### src/rtl/tlb_access_scheduler_if.sv
// Request/response bundle between the IF/LSU requesters, the privileged unit and the TLB.
// The slave modport is the scheduler's view; master is the environment driving it.
interface tlb_access_scheduler_if #(
    parameter int ENTRY_NUM = 32
) ();
    localparam int IW = $clog2(ENTRY_NUM);

    logic          if_req_valid;
    logic [19:0]   if_req_vpn;
    logic [9:0]    if_req_asid;
    logic          if_req_ready;
    logic          if_rsp_valid;

    logic          lsu_req_valid;
    logic [19:0]   lsu_req_vpn;
    logic [9:0]    lsu_req_asid;
    logic          lsu_req_ready;
    logic          lsu_rsp_valid;

    logic          priv_valid;
    logic [2:0]    priv_op;
    logic [IW-1:0] priv_idx;
    logic [19:0]   priv_vpn;
    logic [9:0]    priv_asid;
    logic          priv_ready;
    logic          priv_done;
    logic [IW-1:0] priv_fill_idx;

    logic          srch_valid;
    logic [19:0]   srch_vpn;
    logic [9:0]    srch_asid;
    logic          rd_valid;
    logic [IW-1:0] rd_idx;
    logic          wr_valid;
    logic [IW-1:0] wr_idx;
    logic          inv_valid;

    modport slave (
        input  if_req_valid, if_req_vpn, if_req_asid,
        input  lsu_req_valid, lsu_req_vpn, lsu_req_asid,
        input  priv_valid, priv_op, priv_idx, priv_vpn, priv_asid,
        output if_req_ready, if_rsp_valid, lsu_req_ready, lsu_rsp_valid,
        output priv_ready, priv_done, priv_fill_idx,
        output srch_valid, srch_vpn, srch_asid, rd_valid, rd_idx,
        output wr_valid, wr_idx, inv_valid
    );

    modport master (
        output if_req_valid, if_req_vpn, if_req_asid,
        output lsu_req_valid, lsu_req_vpn, lsu_req_asid,
        output priv_valid, priv_op, priv_idx, priv_vpn, priv_asid,
        input  if_req_ready, if_rsp_valid, lsu_req_ready, lsu_rsp_valid,
        input  priv_ready, priv_done, priv_fill_idx,
        input  srch_valid, srch_vpn, srch_asid, rd_valid, rd_idx,
        input  wr_valid, wr_idx, inv_valid
    );
endinterface

### src/rtl/tlb_access_scheduler.sv
// Shares one TLB between round-robin IF/LSU searches and privileged ops
// (search/read/write/fill/invalidate), which pre-empt searches for three cycles.
module tlb_access_scheduler #(
    parameter int ENTRY_NUM = 32
) (
    input  logic                         clk,
    input  logic                         rst_n,
    tlb_access_scheduler_if.slave        bus
);
    localparam int IW = $clog2(ENTRY_NUM);

    localparam logic [2:0] OP_SRCH = 3'd0;
    localparam logic [2:0] OP_RD   = 3'd1;
    localparam logic [2:0] OP_WR   = 3'd2;
    localparam logic [2:0] OP_FILL = 3'd3;
    localparam logic [2:0] OP_INV  = 3'd4;

    typedef enum logic [1:0] {IDLE, ISSUE, WAIT} state_e;

    state_e        state_q, state_d;
    logic [2:0]    op_q;
    logic [IW-1:0] idx_q;
    logic [19:0]   vpn_q;
    logic [9:0]    asid_q;
    logic          preferIf_q;
    logic [IW-1:0] fillCnt_q;
    logic [IW-1:0] fillIdx_q;
    logic          ifRsp_q, lsuRsp_q;
    logic          ifGrant, lsuGrant;
    logic          privAccept;

    always_ff @(posedge clk) begin
        if (!rst_n) state_q <= IDLE;
        else        state_q <= state_d;
    end

    always_comb begin
        state_d = state_q;
        case (state_q)
            IDLE:    if (bus.priv_valid) state_d = ISSUE;
            ISSUE:   state_d = WAIT;
            WAIT:    state_d = IDLE;
            default: state_d = IDLE;
        endcase
    end

    // A privileged request in IDLE wins outright; otherwise searches share the TLB round-robin.
    always_comb begin
        bus.priv_ready = 1'b0;
        bus.priv_done  = 1'b0;
        bus.srch_valid = 1'b0;
        bus.srch_vpn   = '0;
        bus.srch_asid  = '0;
        bus.rd_valid   = 1'b0;
        bus.rd_idx     = '0;
        bus.wr_valid   = 1'b0;
        bus.wr_idx     = '0;
        bus.inv_valid  = 1'b0;
        ifGrant        = 1'b0;
        lsuGrant       = 1'b0;
        case (state_q)
            IDLE: begin
                bus.priv_ready = 1'b1;
                if (!bus.priv_valid) begin
                    if (bus.if_req_valid && (!bus.lsu_req_valid || preferIf_q)) begin
                        ifGrant       = 1'b1;
                        bus.srch_vpn  = bus.if_req_vpn;
                        bus.srch_asid = bus.if_req_asid;
                    end else if (bus.lsu_req_valid) begin
                        lsuGrant      = 1'b1;
                        bus.srch_vpn  = bus.lsu_req_vpn;
                        bus.srch_asid = bus.lsu_req_asid;
                    end
                    bus.srch_valid = ifGrant | lsuGrant;
                end
            end
            ISSUE: begin
                case (op_q)
                    OP_SRCH: begin
                        bus.srch_valid = 1'b1;
                        bus.srch_vpn   = vpn_q;
                        bus.srch_asid  = asid_q;
                    end
                    OP_RD: begin
                        bus.rd_valid = 1'b1;
                        bus.rd_idx   = idx_q;
                    end
                    OP_WR: begin
                        bus.wr_valid = 1'b1;
                        bus.wr_idx   = idx_q;
                    end
                    OP_FILL: begin
                        bus.wr_valid = 1'b1;
                        bus.wr_idx   = fillCnt_q;
                    end
                    OP_INV:  bus.inv_valid = 1'b1;
                    default: ;
                endcase
            end
            WAIT:    bus.priv_done = 1'b1;
            default: ;
        endcase
    end

    assign privAccept        = (state_q == IDLE) && bus.priv_valid;
    assign bus.if_req_ready  = ifGrant;
    assign bus.lsu_req_ready = lsuGrant;
    assign bus.if_rsp_valid  = ifRsp_q;
    assign bus.lsu_rsp_valid = lsuRsp_q;
    assign bus.priv_fill_idx = fillIdx_q;

    // The free-running fill counter gives FILL a pseudo-random victim index.
    always_ff @(posedge clk) begin
        if (!rst_n) begin
            op_q       <= '0;
            idx_q      <= '0;
            vpn_q      <= '0;
            asid_q     <= '0;
            preferIf_q <= 1'b1;
            fillCnt_q  <= '0;
            fillIdx_q  <= '0;
            ifRsp_q    <= 1'b0;
            lsuRsp_q   <= 1'b0;
        end else begin
            fillCnt_q <= fillCnt_q + IW'(1);
            ifRsp_q   <= ifGrant;
            lsuRsp_q  <= lsuGrant;
            if (ifGrant)       preferIf_q <= 1'b0;
            else if (lsuGrant) preferIf_q <= 1'b1;
            if (privAccept) begin
                op_q   <= bus.priv_op;
                idx_q  <= bus.priv_idx;
                vpn_q  <= bus.priv_vpn;
                asid_q <= bus.priv_asid;
            end
            if (state_q == ISSUE && op_q == OP_FILL) fillIdx_q <= fillCnt_q;
        end
    end
endmodule
### src/flat_wrapper.sv
// flat-port wrapper written by rule: the top's interface ports become plain ports
module tlb_access_scheduler_flat 
#(
    parameter int ENTRY_NUM = 32
)
  (clk, rst_n, bus_if_req_valid, bus_if_req_vpn, bus_if_req_asid, bus_lsu_req_valid, bus_lsu_req_vpn, bus_lsu_req_asid, bus_priv_valid, bus_priv_op, bus_priv_idx, bus_priv_vpn, bus_priv_asid, bus_if_req_ready, bus_if_rsp_valid, bus_lsu_req_ready, bus_lsu_rsp_valid, bus_priv_ready, bus_priv_done, bus_priv_fill_idx, bus_srch_valid, bus_srch_vpn, bus_srch_asid, bus_rd_valid, bus_rd_idx, bus_wr_valid, bus_wr_idx, bus_inv_valid);
  tlb_access_scheduler_if #(.ENTRY_NUM(ENTRY_NUM)) bus_i ();
  input  logic clk;
  input  logic rst_n;
  input wire logic [$bits(bus_i.if_req_valid)-1:0] bus_if_req_valid;
  input wire logic [$bits(bus_i.if_req_vpn)-1:0] bus_if_req_vpn;
  input wire logic [$bits(bus_i.if_req_asid)-1:0] bus_if_req_asid;
  input wire logic [$bits(bus_i.lsu_req_valid)-1:0] bus_lsu_req_valid;
  input wire logic [$bits(bus_i.lsu_req_vpn)-1:0] bus_lsu_req_vpn;
  input wire logic [$bits(bus_i.lsu_req_asid)-1:0] bus_lsu_req_asid;
  input wire logic [$bits(bus_i.priv_valid)-1:0] bus_priv_valid;
  input wire logic [$bits(bus_i.priv_op)-1:0] bus_priv_op;
  input wire logic [$bits(bus_i.priv_idx)-1:0] bus_priv_idx;
  input wire logic [$bits(bus_i.priv_vpn)-1:0] bus_priv_vpn;
  input wire logic [$bits(bus_i.priv_asid)-1:0] bus_priv_asid;
  output wire logic [$bits(bus_i.if_req_ready)-1:0] bus_if_req_ready;
  output wire logic [$bits(bus_i.if_rsp_valid)-1:0] bus_if_rsp_valid;
  output wire logic [$bits(bus_i.lsu_req_ready)-1:0] bus_lsu_req_ready;
  output wire logic [$bits(bus_i.lsu_rsp_valid)-1:0] bus_lsu_rsp_valid;
  output wire logic [$bits(bus_i.priv_ready)-1:0] bus_priv_ready;
  output wire logic [$bits(bus_i.priv_done)-1:0] bus_priv_done;
  output wire logic [$bits(bus_i.priv_fill_idx)-1:0] bus_priv_fill_idx;
  output wire logic [$bits(bus_i.srch_valid)-1:0] bus_srch_valid;
  output wire logic [$bits(bus_i.srch_vpn)-1:0] bus_srch_vpn;
  output wire logic [$bits(bus_i.srch_asid)-1:0] bus_srch_asid;
  output wire logic [$bits(bus_i.rd_valid)-1:0] bus_rd_valid;
  output wire logic [$bits(bus_i.rd_idx)-1:0] bus_rd_idx;
  output wire logic [$bits(bus_i.wr_valid)-1:0] bus_wr_valid;
  output wire logic [$bits(bus_i.wr_idx)-1:0] bus_wr_idx;
  output wire logic [$bits(bus_i.inv_valid)-1:0] bus_inv_valid;
  assign bus_i.if_req_valid = bus_if_req_valid;
  assign bus_i.if_req_vpn = bus_if_req_vpn;
  assign bus_i.if_req_asid = bus_if_req_asid;
  assign bus_i.lsu_req_valid = bus_lsu_req_valid;
  assign bus_i.lsu_req_vpn = bus_lsu_req_vpn;
  assign bus_i.lsu_req_asid = bus_lsu_req_asid;
  assign bus_i.priv_valid = bus_priv_valid;
  assign bus_i.priv_op = bus_priv_op;
  assign bus_i.priv_idx = bus_priv_idx;
  assign bus_i.priv_vpn = bus_priv_vpn;
  assign bus_i.priv_asid = bus_priv_asid;
  assign bus_if_req_ready = bus_i.if_req_ready;
  assign bus_if_rsp_valid = bus_i.if_rsp_valid;
  assign bus_lsu_req_ready = bus_i.lsu_req_ready;
  assign bus_lsu_rsp_valid = bus_i.lsu_rsp_valid;
  assign bus_priv_ready = bus_i.priv_ready;
  assign bus_priv_done = bus_i.priv_done;
  assign bus_priv_fill_idx = bus_i.priv_fill_idx;
  assign bus_srch_valid = bus_i.srch_valid;
  assign bus_srch_vpn = bus_i.srch_vpn;
  assign bus_srch_asid = bus_i.srch_asid;
  assign bus_rd_valid = bus_i.rd_valid;
  assign bus_rd_idx = bus_i.rd_idx;
  assign bus_wr_valid = bus_i.wr_valid;
  assign bus_wr_idx = bus_i.wr_idx;
  assign bus_inv_valid = bus_i.inv_valid;
  tlb_access_scheduler #(.ENTRY_NUM(ENTRY_NUM)) u_core (.clk(clk), .rst_n(rst_n), .bus(bus_i));
endmodule
### config.mk
export PLATFORM = ihp-sg13g2
export DESIGN_NAME = tlb_access_scheduler_flat
export DESIGN_NICKNAME = d
export VERILOG_FILES = /design/src/rtl/tlb_access_scheduler_if.sv /design/src/rtl/tlb_access_scheduler.sv /design/src/flat_wrapper.sv
export SDC_FILE = /design/constraint.sdc
export NUM_CORES = 1
export LEC_CHECK = 0
export ABC_AREA = 1
export BUFFER_PORTS_ARGS = -buffer_cell sg13g2_buf_2
export CAP_MARGIN = 20
export CORE_MARGIN = 24
export CORE_UTILIZATION = 53
export DETAILED_ROUTE_END_ITERATION = 6
export GPL_ROUTABILITY_DRIVEN = 0
export PLACE_DENSITY_LB_ADDON = 0.08
export SLEW_MARGIN = 20
export SYNTH_ARGS = -nofsm -noshare
export SYNTH_HDL_FRONTEND = slang
export SYNTH_SLANG_ARGS = --single-unit
export TNS_END_PERCENT = 10
### constraint.sdc
create_clock -name clk -period 2.1 [get_ports clk]
set_input_delay 0.21 -clock clk [delete_from_list [all_inputs] [get_ports clk]]
set_output_delay 0.21 -clock clk [all_outputs]
set_load 0.02 [all_outputs]
# After elaboration in Yosys (flattened, before gate mapping)
# Cells that the tools add are included.
[op_classes]
addsub = 1
n_eq_ne = 7
mux = 40
bitwise_logic = 1
reduce_logical = 9
[op_table]
columns = ["cell", "n"]
rows = [
  ["20-bit two-way mux", 4],
  ["10-bit two-way mux", 4],
  ["20-bit one-hot mux with 2 select lines", 1],
  ["1-bit two-way mux", 23],
  ["10-bit one-hot mux with 2 select lines", 1],
  ["5-bit two-way mux", 3],
  ["5-bit one-hot mux with 2 select lines", 1],
  ["3-bit by 2-bit equality test with 1-bit output, second input constant", 2],
  ["5-bit by 1-bit adder with 5-bit output, second input constant", 1],
  ["2-bit one-hot mux with 2 select lines", 1],
  ["3-bit by 1-bit equality test with 1-bit output, second input constant", 1],
  ["3-bit equality test, second input constant", 1],
  ["1-bit logical AND", 3],
  ["3-bit logical NOT", 1],
  ["2-bit by 1-bit equality test with 1-bit output, second input constant", 1],
  ["2-bit equality test, second input constant", 1],
  ["2-bit logical NOT", 1],
  ["2-bit two-way mux", 1],
  ["2-bit inequality test, second input constant", 1],
  ["1-bit one-hot mux with 2 select lines", 1],
  ["2-bit nonzero test", 1],
  ["2-bit OR reduction", 1],
  ["1-bit logical NOT", 1],
  ["1-bit logical OR", 1],
  ["1-bit OR", 1],
]
[word_totals]
register_bits = 53
out_inout_bits = 55
elab_cells = 68

# Logic depth before layout (Yosys ltp)
# Gate-level depths: netlist (run 1).
[logic_depth]
ltp_word = 10
ltp_mapped = 7

# Worst setup path after synthesis (run 1)
# OpenSTA, ideal clock, no wires.
[synth_path]
path_type = "flip-flop to output port"
from = "reg u_core.state_q[0]"
to = "out bus_srch_asid[0]"
t_arrival_ps = 795
setup_slack_ps = 1095
path_stages_with_launch = 6
path_cell_list = "dfrbpq_1 -> inv_4 -> nor3_2 -> buf_8 -> nand3_1 -> nand3_1"
[synth_between]
elab_chain_len = 2
[synth_lines]
columns = ["element", "line", "text"]
rows = [
  ["start: declaration", "tlb_access_scheduler.sv:20", "state_e state_q, state_d;"],
  ["start signal: assignment", "tlb_access_scheduler.sv:34", "else state_q <= state_d;"],
  ["2-bit by 1-bit equality test with 1-bit output or 2-bit logical NOT (tied branches)", "tlb_access_scheduler.sv:61", "case (state_q)"],
  ["10-bit one-hot mux with 2 select lines *", "tlb_access_scheduler.sv:61", ""],
  ["end: declaration", "flat_wrapper.sv:30", "output wire logic [$bits(bus_i.srch_asid)-1:0] bus_srch_asid;"],
]
# Every way passes the cells marked *; elsewhere a longest branch is shown, timed or not.

# Worst setup path after layout (run 1)
[layout_path]
from = "reg u_core.state_q[0]"
to = "out bus_srch_vpn[10]"
[layout_between]
elab_chain_len = 2
[layout_lines]
columns = ["element", "line", "text"]
rows = [
  ["2-bit by 1-bit equality test with 1-bit output or 2-bit logical NOT (tied branches)", "tlb_access_scheduler.sv:61", ""],
  ["20-bit one-hot mux with 2 select lines *", "tlb_access_scheduler.sv:61", ""],
  ["end: declaration", "flat_wrapper.sv:29", "output wire logic [$bits(bus_i.srch_vpn)-1:0] bus_srch_vpn;"],
]
# Marks and branches as above.

==> summary.md, run 1 <==
| Metric | Value |
|---|---|
| Post-layout nets | `747` |
| Fillers | `517` |
| Number of buffers and inverters on the critical path | `4` |
| Number of register bits inferred by synthesis | `53` |
| Fraction of power consumed by combinational cells | `0.162` |
| Slowest CP cell | `sg13g2_dfrbpq_1` |
| Max H-tree Level | `3` |
| Endpoint class of the critical path | `output port` |
| Detail Route Antenna Nets | `0` |
| Sequential share of power | `0.666` |
| Master cell of the clock root buffer | `sg13g2_buf_4` |
| Yosys cell types | `22` |
| Share of cells above drive strength 1 | `0.273` |
| Cell depth of the worst hold path | `3` |
| Clock transition at the register clock pins on the worst setup and hold paths after CTS | `0.05 ns` |
| Detailed Routing Iterations Pass 1 | `4` |
| Highest attainable clock frequency | `620 MHz` |
| DRC Markers | `0` |
| Routed WL per cell | `23.6 um` |
| Final Hold Violating Endpoints | `0` |
| Max-fanout violation count | `0` |
| Global-route wire length before repair | `23700 um` |
| Die Y | `151 um` |
| Power after layout | `2.20 mW` |
| Metal3 WL | `6760 um` |
| Syn Area/Cell | `13.7 sq um` |
| Top Layer Used | `Metal5` |
| Max capacitance violation total | `0` |
| Mapped Area | `5640 sq um` |
| Slew Limit Headroom | `0.849` |
| Switching Fraction | `0.207` |
| Sequential element share of the synthesized area | `0.460` |
| Total length of routed wires | `15200 um` |
| Depth of the worst register-to-register path | `7` |
| Number of vias after detailed routing | `3401` |
| Post-synthesis cell count | `411` |
| Count of final max-slew check failures | `0` |
| Worst clock skew on the final layout | `0.00428 ns` |
| Metal2 wire length | `7990 um` |
| Largest net degree at the start of global routing | `9` |
| Detailed-routed wire length on Metal4 | `470 um` |
| Clock tree from TritonCTS | `built` |
| Cell repeated most along the worst path | `sg13g2_buf_1` |
| Total inserted antenna cells | `0` |
| Dominant register cell in the synthesized netlist | `sg13g2_dfrbpq_1` |
| Layout overhead on the synthesized area | `34.7%` |
| Vias in the first global route | `3547` |
| Number of buffers between clock root and the deepest sink | `2` |
| Startpoint Class | `flip-flop` |
| Number of buffers added for setup after CTS | `0` |
| Post-layout utilization of the core | `0.750` |
| Setup crit end | `bus_srch_vpn[10]` |
| Horizontal extent of the die | `151 um` |
| Top cell type's share of synthesized area | `0.460` |
| Beginning of the worst register-to-register path | `u_core.state_q[0]` |
| Vias per cell | `5.27` |
| Cell internal pwr | `1.74 mW` |
| Die Footprint | `22900 sq um` |
| Largest cells by area after synthesis | `sg13g2_dfrbpq_1 (46%), sg13g2_nand3_1 (20%), sg13g2_a21oi_1 (6.6%)` |
| TritonCTS Sinks | `53` |
| Largest area contributor in the netlist | `sg13g2_dfrbpq_1` |
| TritonCTS buffer count | `9` |
| Number of antenna violations at the first check in global routing | `0` |
| Synth Warn # | `1` |
| Count of standard-cell rows | `26` |
| GRT overflow | `0` |
| CTS Hold Buffers Added | `0` |
| CTS-repair resized insts | `0` |
| Power per cell area | `289 nW/um^2` |
| Effective utilization at floorplan | `0.557` |
| Class of the most critical hold timing path | `primary input to flip-flop` |
| Largest delay contributor family on the critical path | `buffers and inverters` |
| Worst Path Arrival | `1.40 ns` |
| Reg-to-reg endpoint | `u_core.asid_q[7]` |
| Worst-case vdd ir drop | `0.00367 V` |
| Outcome | `completed` |
| Post-route fraction of the period consumed by the critical path | `0.768` |
| Slew at the pin closest to its max-slew limit | `0.379 ns` |
| DRC violation total after the first TritonRoute iteration | `212` |
| Crit path time final | `1.61 ns` |
| Start point of the critical path | `u_core.state_q[0]` |
| Switching Power | `455 uW` |
| Clock network power share | `0.172` |
| I/O pin total | `158` |
| Final setup violation count | `0` |
| Worst-case register-to-register setup slack | `0.86 ns` |
| Standby leakage power | `196 nW` |
| Most frequently used cell type in the post-synthesis netlist | `sg13g2_nand3_1` |
| Summed negative setup slack over all endpoints | `0 ns` |
| Later-pin clock latency in the skew report | `0.22 ns` |
| Top post-synthesis cells by count | `sg13g2_nand3_1 (122), sg13g2_dfrbpq_1 (53), sg13g2_inv_1 (50), sg13g2_a21oi_1 (41), sg13g2_o21ai_1 (38)` |
| IO buf count | `157` |
| Biggest fanout along the worst timing path | `8` |
| Number of tap instances | `0` |
| Classification of the worst setup path | `flip-flop to output port` |
| Stages on worst setup path | `7` |
| Maximum single-stage delay on the critical path | `0.24 ns` |
| Cell breakdown of the critical path | `nor3_1 -> buf_1 -> buf_1 -> buf_1 -> nand3_1 -> nand3_1 -> buf_2` |
| Total half-perimeter wirelength after legalization and detailed placement | `13100 um` |
| RSZ-0062 raised after global routing | `false` |
| WP data required | `1.89 ns` |
| Core region area | `10100 sq um` |
| Global Route Usage Sum | `0.0896` |
## metal layers
layer	global-route usage	up-vias
Metal5	0	-
Metal4	0	2
Metal3	0.141	78
Metal2	0.226	1488
Metal1	-	1833
## how the worst min path moves through the flow
stage / startpoint / end
2_1_floorplan: u_core.fillCnt_q[0] / u_core.fillCnt_q[0]
5_1_grt: bus_priv_valid / u_core.state_q[0]
3_5_place_dp: u_core.vpn_q[6] / u_core.vpn_q[6]
3_3_place_gp: u_core.asid_q[1] / u_core.asid_q[1]
4_1_cts: rst_n / u_core.vpn_q[0]
6_report: bus_priv_valid / u_core.state_q[0]
## tightest hold or removal path: stages
cell,delay (ns)
sg13g2_buf_2,0.06
sg13g2_nand2_2,0.06
sg13g2_nor2_1,0.04
## power groups by stage
stage	clock, mW	sequential (mW)	combinational (mW)
2_1_floorplan	0	1.47	0.207
3_3_place_gp	0	1.48	0.342
3_5_place_dp	0	1.48	0.354
4_1_cts	0.390	1.46	0.356
5_1_grt	0.427	1.47	0.397
6_report	0.378	1.46	0.356
## through the flow
step / cells / setup slack, ns / hold slack (ns) / instance area [sq um]
3_5_place_dp: 633 / 0.673 / 0.279 / 7460
2_1_floorplan: 463 / 1.10 / 0.259 / 6020
6_report: 645 / 0.488 / 0.176 / 7600
5_1_grt: 645 / 0.316 / 0.164 / 7600
3_3_place_gp: 633 / 0.734 / 0.275 / 7460
4_1_cts: 645 / 0.447 / 0.167 / 7600
## registers in the layout (all words and copies together), names as in the netlist
register                  cells
u_core.vpn_q                 20
u_core.asid_q                10
u_core.bus.priv_fill_idx      5
u_core.fillCnt_q              5
u_core.idx_q                  5
u_core.op_q                   3
u_core.state_q                2
u_core.bus.if_rsp_valid       1
u_core.bus.lsu_rsp_valid      1
u_core.preferIf_q             1
## final cells by class
type	count	area, sq um	area share
sequential	53	2600	0.342
clock buffer	9	131	0.0172
tie	53	385	0.0506
timing repair buffer	203	1760	0.232
inverter	52	290	0.0382
multi-input combinational	272	2420	0.318
clock inverter	3	16.3	0.00215
## cells in the final DEF, fill, tap and decap left out
master / Yosys / layout
sg13g2_tiehi: 1 / 53
sg13g2_and3_1: 1 / 1
sg13g2_buf_1: 16 / 43
sg13g2_nor2b_2: 1 / 1
sg13g2_nand2_2: 2 / 2
sg13g2_o21ai_1: 38 / 38
sg13g2_nor2_2: 1 / 1
sg13g2_dfrbpq_1: 53 / 53
sg13g2_inv_2: 1 / 1
sg13g2_nand2b_1: 5 / 5
sg13g2_nand2_1: 12 / 12
sg13g2_buf_4: 3 / 9
sg13g2_inv_4: 1 / 1
sg13g2_nor3_1: 11 / 11
sg13g2_nand3_1: 122 / 122
sg13g2_nor3_2: 1 / 1
sg13g2_inv_1: 50 / 53
sg13g2_nor2b_1: 12 / 12
sg13g2_a21oi_1: 41 / 41
sg13g2_buf_2: 11 / 160
sg13g2_nor2_1: 25 / 25
## kinds of logic after synthesis
group           synth area share
compound gates             0.127
buf+inv                    0.110
flops                      0.460
other cells              0.00129
simple gates               0.302
Power figures use the tool's default switching activity.
==> run 2, diff against run 1 <==
--- a/config.mk
+++ b/config.mk
@@ -9,7 +9,7 @@
 export BUFFER_PORTS_ARGS = -buffer_cell sg13g2_buf_2
 export CAP_MARGIN = 20
 export CORE_MARGIN = 24
-export CORE_UTILIZATION = 53
+export CORE_UTILIZATION = 44
 export DETAILED_ROUTE_END_ITERATION = 6
 export GPL_ROUTABILITY_DRIVEN = 0
 export PLACE_DENSITY_LB_ADDON = 0.08
==> constraint.sdc (replaced) <==
create_clock -name clk -period 1.4 [get_ports clk]
set_input_delay 0.14 -clock clk [delete_from_list [all_inputs] [get_ports clk]]
set_output_delay 0.14 -clock clk [all_outputs]
set_load 0.02 [all_outputs]
==> summary.md, run 2 (synthesis results as in run 1) <==
| Metric | Value |
|---|---|
| Outcome | `completed (unchanged)` |
| Metal2 wire length | `8570 um (was 7990 um)` |
| Number of tap instances | `0 (unchanged)` |
| Worst clock skew on the final layout | `0.00682 ns (was 0.00428 ns)` |
| GRT overflow | `0 (unchanged)` |
| Count of standard-cell rows | `29 (was 26)` |
| DRC violation total after the first TritonRoute iteration | `157 (was 212)` |
| Total half-perimeter wirelength after legalization and detailed placement | `13300 um (was 13100 um)` |
| Worst Path Arrival | `1.17 ns (was 1.40 ns)` |
| Post-layout utilization of the core | `0.630 (was 0.750)` |
| RSZ-0062 raised after global routing | `true (was false)` |
| Final setup violation count | `0 (unchanged)` |
| Most used cells in the layout excluding fill and tap cells | `sg13g2_buf_2 (173), sg13g2_nand3_1 (122), sg13g2_tiehi (53) (was sg13g2_buf_2 (160), sg13g2_nand3_1 (122), sg13g2_inv_1 (53), sg13g2_dfrbpq_1 (53), sg13g2_tiehi (53))` |
| Pre-CTS WS | `0.206 ns (was 0.673 ns)` |
| Master cell of the clock root buffer | `sg13g2_buf_4 (unchanged)` |
| Largest Register | `u_core.vpn_q (unchanged)` |
| Slew at the pin closest to its max-slew limit | `0.223 ns (was 0.379 ns)` |
| Power per cell area | `427 nW/um^2 (was 289 nW/um^2)` |
| Summed negative setup slack over all endpoints | `0 ns (unchanged)` |
| Vias in the first global route | `3552 (was 3547)` |
| Worst-case vdd ir drop | `0.0108 V (was 0.00367 V)` |
| Number of antenna violations at the first check in global routing | `0 (unchanged)` |
| Commonest non-fill, non-tap cell in the layout | `sg13g2_buf_2 (unchanged)` |
| Global Route Usage Sum | `0.0801 (was 0.0896)` |
| Endpoint class of the critical path | `output port (unchanged)` |
| Slew Limit Headroom | `0.911 (was 0.849)` |
| Horizontal extent of the die | `161 um (was 151 um)` |
| Largest net degree at the start of global routing | `9 (unchanged)` |
| Routed WL per cell | `23.9 um (was 23.6 um)` |
| Max H-tree Level | `3 (unchanged)` |
| Setup WS post-layout | `0.0934 ns (was 0.488 ns)` |
| Worst-case hold slack | `0.107 ns (was 0.176 ns)` |
| Clock tree from TritonCTS | `built (unchanged)` |
| DRC Markers | `0 (unchanged)` |
| Metal3 WL | `6830 um (was 6760 um)` |
| Core region area | `12400 sq um (was 10100 sq um)` |
| Number of vias after detailed routing | `3376 (was 3401)` |
| Biggest fanout along the worst timing path | `8 (unchanged)` |
| Effective utilization at floorplan | `0.456 (was 0.557)` |
| Final Hold Violating Endpoints | `0 (unchanged)` |
| Count of final max-slew check failures | `0 (unchanged)` |
| Classification of the worst setup path | `flip-flop to output port (unchanged)` |
| Post-layout nets | `760 (was 747)` |
| Highest attainable clock frequency | `765 MHz` |
| IO buf count | `157 (unchanged)` |
| Detail Route Antenna Nets | `0 (unchanged)` |
| Layout overhead on the synthesized area | `38.0% (was 34.7%)` |
| Number of flip-flops in the largest register | `20 (unchanged)` |
| Startpoint Class | `flip-flop (unchanged)` |
| Later-pin clock latency in the skew report | `0.23 ns (was 0.22 ns)` |
| Die Footprint | `26000 sq um (was 22900 sq um)` |
| I/O pin total | `158 (unchanged)` |
| Max-fanout violation count | `0 (unchanged)` |
| Vias per cell | `5.13 (was 5.27)` |
| Detailed-routed wire length on Metal4 | `289 um (was 470 um)` |
| Detailed Routing Iterations Pass 1 | `5 (was 4)` |
| Crit path time final | `1.31 ns` |
| Share of cells above drive strength 1 | `0.304 (was 0.273)` |
| WP data required | `1.26 ns (was 1.89 ns)` |
| Post-route fraction of the period consumed by the critical path | `0.933` |
| Total length of routed wires | `15700 um (was 15200 um)` |
| Number of buffers between clock root and the deepest sink | `2 (unchanged)` |
| Global-route wire length before repair | `23600 um (was 23700 um)` |
| Clock transition at the register clock pins on the worst setup and hold paths after CTS | `0.05 ns (about the same)` |
| Class of the most critical hold timing path | `primary input to flip-flop (unchanged)` |
| TritonCTS buffer count | `9 (unchanged)` |
| Standby leakage power | `321 nW (was 196 nW)` |
| Total inserted antenna cells | `0 (unchanged)` |
| Die Y | `161 um (was 151 um)` |
| Max capacitance violation total | `0 (unchanged)` |
| Regs by FF count | `u_core.vpn_q (20), u_core.asid_q (10) (unchanged)` |
| TritonCTS Sinks | `53 (unchanged)` |
[run 2: power breakdown]
part	switching [mW]	internal, mW
sequential	0.0372	2.16
combinational	0.328	0.234
clock	0.327	0.244
total	0.692	2.64
[run 2: final timing paths]
kind | start | to | slack, ns | cells after the start
max | u_core.state_q[1] | bus_srch_asid[7] | 0.09 | 6
min | bus_priv_asid[4] | u_core.asid_q[4] | 0.11 | 3
max reg2reg | u_core.state_q[1] | u_core.op_q[1] | 0.36 | 6
min reg2reg | u_core.fillCnt_q[0] | u_core.fillCnt_q[0] | 0.29 | 1
[run 2: area by class of cell]
class,instances,area (sq um)
Timing Repair Buffer,216,1920
Inverter,52,292
Fill cell,721,4570
Clock inverter,3,16.3
Clock buffer,9,131
Tie cell,53,385
Multi-Input combinational cell,272,2450
Sequential cell,53,2600
[run 2: layer usage]
layer	up-vias	track usage	part of all wire
Metal1	1863	-	-
Metal5	-	0	0
Metal2	1472	0.199	0.55
Metal4	0	0.00156	0.018
Metal3	41	0.128	0.44
[run 2: repair_timing]
| item | 4_1_cts | 5_1_grt |
|---|---|---|
| resized for setup | 6 | 16 |
| endpoints found under the setup margin | 22 | 42 |
| setup buffers | 0 | 3 |
| hold buffers | 0 | 0 |
| pin swaps | 0 | 1 |
| endpoints found under the hold margin | 0 | 0 |
[run 2: per-stage QoR]
stage	cells	power, mW	cell area, sq um
6_report	658	3.33	7790
3_5_place_dp	643	2.77	7550
2_1_floorplan	463	2.52	6020
4_1_cts	655	3.34	7710
3_3_place_gp	643	2.75	7550
5_1_grt	658	3.47	7790
[run 2: critical path: stages, from the launching register on]
cell	delay [ns]
sg13g2_dfrbpq_1	0.24
sg13g2_nor3_2	0.13
sg13g2_buf_4	0.14
sg13g2_buf_2	0.12
sg13g2_nand3_1	0.11
sg13g2_nand3_1	0.08
sg13g2_buf_2	0.11
==> run 3, diff against run 2 <==
--- a/config.mk
+++ b/config.mk
@@ -5,11 +5,10 @@
 export SDC_FILE = /design/constraint.sdc
 export NUM_CORES = 1
 export LEC_CHECK = 0
-export ABC_AREA = 1
 export BUFFER_PORTS_ARGS = -buffer_cell sg13g2_buf_2
 export CAP_MARGIN = 20
 export CORE_MARGIN = 24
-export CORE_UTILIZATION = 44
+export CORE_UTILIZATION = 46
 export DETAILED_ROUTE_END_ITERATION = 6
 export GPL_ROUTABILITY_DRIVEN = 0
 export PLACE_DENSITY_LB_ADDON = 0.08
==> summary.md, run 3 <==
| Metric | Value |
|---|---|
| Total length of routed wires | `17800 um (was 15700 um)` |
| Power after layout | `3.37 mW (was 3.33 mW)` |
| Min-Delay Startpoint | `bus_priv_asid[7] (was bus_priv_asid[4])` |
| Worst clock skew on the final layout | `0.00410 ns (was 0.00682 ns)` |
| Number of flip-flops in the largest register | `20 (unchanged)` |
| Top post-synthesis cells by count | `sg13g2_nand4_1 (91), sg13g2_nand3_1 (71), sg13g2_dfrbpq_1 (53), sg13g2_a21oi_1 (44), sg13g2_o21ai_1 (40) (was sg13g2_nand3_1 (122), sg13g2_dfrbpq_1 (53), sg13g2_inv_1 (50), sg13g2_a21oi_1 (41), sg13g2_o21ai_1 (38))` |
| Mapped Area | `6320 sq um (was 5640 sq um)` |
| Outcome | `completed (unchanged)` |
| Worst hold endpoint | `u_core.asid_q[7] (was u_core.asid_q[4])` |
| Pre-CTS WS | `0.131 ns (was 0.206 ns)` |
| Worst Path Arrival | `1.19 ns (was 1.17 ns)` |
| Largest Register | `u_core.vpn_q (unchanged)` |
| I/O pin total | `158 (unchanged)` |
| TritonCTS buffer count | `9 (unchanged)` |
| Number of buffers and inverters on the critical path | `4 (was 3)` |
| Post-route fraction of the period consumed by the critical path | `0.953 (was 0.933)` |
| Largest delay contributor family on the critical path | `buffers and inverters (unchanged)` |
| Largest cells by area after synthesis | `sg13g2_dfrbpq_1 (41%), sg13g2_nand4_1 (16%), sg13g2_nand3_1 (10%) (was sg13g2_dfrbpq_1 (46%), sg13g2_nand3_1 (20%), sg13g2_a21oi_1 (6.6%))` |
| Fraction of power consumed by combinational cells | `0.187 (was 0.169)` |
| Switching Fraction | `0.215 (was 0.208)` |
| Max-fanout violation count | `0 (unchanged)` |
| Most frequently used cell type in the post-synthesis netlist | `sg13g2_nand4_1 (was sg13g2_nand3_1)` |
| Max capacitance violation total | `0 (unchanged)` |
| Sequential element share of the synthesized area | `0.411 (was 0.460)` |
| Routed WL per cell | `26.6 um (was 23.9 um)` |
| DRC violation total after the first TritonRoute iteration | `206 (was 157)` |
| TritonCTS Sinks | `53 (unchanged)` |
| Standby leakage power | `348 nW (was 321 nW)` |
| Final setup violation count | `0 (unchanged)` |
| Maximum single-stage delay on the critical path | `0.22 ns (was 0.24 ns)` |
| Startpoint Class | `flip-flop (unchanged)` |
| Number of vias after detailed routing | `3957 (was 3376)` |
| Synth Warn # | `1 (unchanged)` |
| Classification of the worst setup path | `flip-flop to output port (unchanged)` |
| Metal2 wire length | `8810 um (was 8570 um)` |
| Post-layout nets | `772 (was 760)` |
| Syn Area/Cell | `15.0 sq um (was 13.7 sq um)` |
| Detailed-routed wire length on Metal4 | `397 um (was 289 um)` |
| Area post-placement | `8050 sq um (was 7550 sq um)` |
| Horizontal extent of the die | `165 um (was 161 um)` |
| Total half-perimeter wirelength after legalization and detailed placement | `15000 um (was 13300 um)` |
| Post-synthesis cell count | `421 (was 411)` |
| Cell internal pwr | `2.65 mW (was 2.64 mW)` |
| Number of tap instances | `0 (unchanged)` |
| Placed instance count | `654 (was 643)` |
| Global Route Usage Sum | `0.0868 (was 0.0801)` |
| Vias per cell | `5.91 (was 5.13)` |
| Crit path time final | `1.33 ns (was 1.31 ns)` |
| Number of register bits inferred by synthesis | `53 (unchanged)` |
| Endpoint class of the critical path | `output port (unchanged)` |
| Finished Layout Cells | `670 (was 658)` |
| Final Hold Violating Endpoints | `0 (unchanged)` |
| IO buf count | `157 (unchanged)` |
| Fillers | `733 (was 721)` |
| Cell repeated most along the worst path | `sg13g2_buf_8` |
| Die Footprint | `27300 sq um (was 26000 sq um)` |
| Clock tree from TritonCTS | `built (unchanged)` |
| Slowest CP cell | `sg13g2_dfrbpq_2 (was sg13g2_dfrbpq_1)` |
| Commonest non-fill, non-tap cell in the layout | `sg13g2_buf_2 (unchanged)` |
| Count of final max-slew check failures | `0 (unchanged)` |
| Worst-case vdd ir drop | `0.00835 V (was 0.0108 V)` |
| Regs by FF count | `u_core.vpn_q (20), u_core.asid_q (10) (unchanged)` |
| Die Y | `165 um (was 161 um)` |
| Detailed Routing Iterations Pass 1 | `4 (was 5)` |
| Depth of the worst register-to-register path | `5 (was 6)` |
| Top cell type's share of synthesized area | `0.411 (was 0.460)` |
| Sequential share of power | `0.644 (was 0.660)` |
| GRT overflow | `0 (unchanged)` |
| Largest area contributor in the netlist | `sg13g2_dfrbpq_1 (unchanged)` |
| Detail Route Antenna Nets | `0 (unchanged)` |
| Number of antenna violations at the first check in global routing | `0 (unchanged)` |
| Worst-case hold slack | `0.0767 ns (was 0.107 ns)` |
| Yosys cell types | `29 (was 22)` |
| Core region area | `13300 sq um (was 12400 sq um)` |
| WP data required | `1.26 ns (about the same)` |
| Later-pin clock latency in the skew report | `0.23 ns (about the same)` |
| Clock network power share | `0.169 (was 0.171)` |
| Global-route wire length before repair | `27000 um (was 23600 um)` |
| Worst-case register-to-register setup slack | `0.20 ns (was 0.36 ns)` |
| Total area of multi-input combinational cells | `3020 sq um (was 2450 sq um)` |
| Metal3 WL | `8640 um (was 6830 um)` |
| Sequential cell area | `2600 sq um (about the same)` |
| CTS Hold Buffers Added | `0 (unchanged)` |
| Power per cell area | `400 nW/um^2 (was 427 nW/um^2)` |
| Most used cells in the layout excluding fill and tap cells | `sg13g2_buf_2 (169), sg13g2_nand4_1 (91), sg13g2_nand3_1 (71) (was sg13g2_buf_2 (173), sg13g2_nand3_1 (122), sg13g2_tiehi (53))` |
| RSZ-0062 raised after global routing | `true (unchanged)` |
| Post-layout utilization of the core | `0.633 (was 0.630)` |
| Cell breakdown of the critical path | `nor3_2 -> buf_8 -> buf_4 -> buf_8 -> nand4_1 -> nand3_1 -> buf_2 (was nor3_2 -> buf_4 -> buf_2 -> nand3_1 -> nand3_1 -> buf_2)` |
| Total inserted antenna cells | `0 (unchanged)` |
| DRC Markers | `0 (unchanged)` |
| Effective utilization at floorplan | `0.476 (was 0.456)` |
| Number of buffers between clock root and the deepest sink | `2 (unchanged)` |
| Beginning of the worst register-to-register path | `u_core.state_q[0] (was u_core.state_q[1])` |
| Layout overhead on the synthesized area | `33.2% (was 38.0%)` |
| Setup WS post-layout | `0.0660 ns (was 0.0934 ns)` |
| Slew Limit Headroom | `0.905 (was 0.911)` |
| Cell depth of the worst hold path | `3 (unchanged)` |
| Share of cells above drive strength 1 | `0.300 (was 0.304)` |
| Dominant register cell in the synthesized netlist | `sg13g2_dfrbpq_1 (unchanged)` |
| Highest attainable clock frequency | `750 MHz (was 765 MHz)` |
| Biggest fanout along the worst timing path | `8 (unchanged)` |
| Switching Power | `723 uW (was 692 uW)` |
| Master cell of the clock root buffer | `sg13g2_buf_4 (unchanged)` |
| Max H-tree Level | `3 (unchanged)` |
| Reg-to-reg endpoint | `u_core.op_q[2] (was u_core.op_q[1])` |
| Class of the most critical hold timing path | `primary input to flip-flop (unchanged)` |
| Largest net degree at the start of global routing | `9 (unchanged)` |
| Summed negative setup slack over all endpoints | `0 ns (unchanged)` |
| Slew at the pin closest to its max-slew limit | `0.238 ns (was 0.223 ns)` |
| Final instance area | `8410 sq um (was 7790 sq um)` |
| Clock transition at the register clock pins on the worst setup and hold paths after CTS | `0.05 ns (about the same)` |
| Vias in the first global route | `4098 (was 3552)` |
| Count of standard-cell rows | `30 (was 29)` |
## run 3: timing repair
action                                  4_1_cts  5_1_grt
pin swaps                                     1       18
endpoints found under the setup margin       26       27
resized for setup                            10       31
gates cloned                                  0        0
setup buffers                                 1        3
## run 3: final cells by class
type | instances | share of cell area
flip-flops and latches | 53 | 0.309
multi-input cells | 305 | 0.359
tie cells | 53 | 0.0457
inverters | 6 | 0.00474
clock inverters | 3 | 0.00194
clock buffers | 9 | 0.0155
repair buffers | 241 | 0.264
## run 3: tightest hold or removal path, delay by kind of cell
| kind | cells | cell delay (ns) |
|---|---|---|
| simple gates | 1 | 0.03 |
| compound gates | 1 | 0.05 |
| buf+inv | 1 | 0.06 |
## run 3: worst max path at each step
stage | slack [ns] | cells after the start | end | from
4_1_cts | 0.009 | 7 | bus_srch_asid[4] | u_core.state_q[0]
3_5_place_dp | 0.13 | 6 | bus_srch_asid[4] | u_core.state_q[0]
6_report | 0.07 | 7 | bus_srch_vpn[1] | u_core.state_q[0]
2_1_floorplan | 0.48 | 6 | bus_srch_asid[0] | u_core.state_q[0]
3_3_place_gp | 0.17 | 7 | bus_srch_asid[6] | bus_priv_valid
5_1_grt | -0.01 | 7 | bus_srch_vpn[3] | u_core.state_q[0]
## run 3: logic make-up after synthesis
group,count (synthesis),share of synthesized area
mux,5,0.0144
xor+xnor,3,0.00689
buf+inv,62,0.111
compound gates,85,0.123
simple gates,212,0.333
flops,53,0.411
other cells,1,0.00115
## run 3: power groups by stage
| stage | clock network, mW | logic [mW] | registers [mW] |
|---|---|---|---|
| 2_1_floorplan | 0 | 0.381 | 2.18 |
| 3_3_place_gp | 0 | 0.568 | 2.19 |
| 3_5_place_dp | 0 | 0.580 | 2.20 |
| 4_1_cts | 0.588 | 0.591 | 2.17 |
| 5_1_grt | 0.655 | 0.692 | 2.17 |
| 6_report | 0.569 | 0.631 | 2.17 |
## run 3: layer usage
metal   GRT usage  vias to the layer above  share of wire
Metal4          0                        0          0.022
Metal1          -                     2061              -
Metal5          0                        -              0
Metal2      0.209                     1808           0.49
Metal3      0.145                       88           0.48
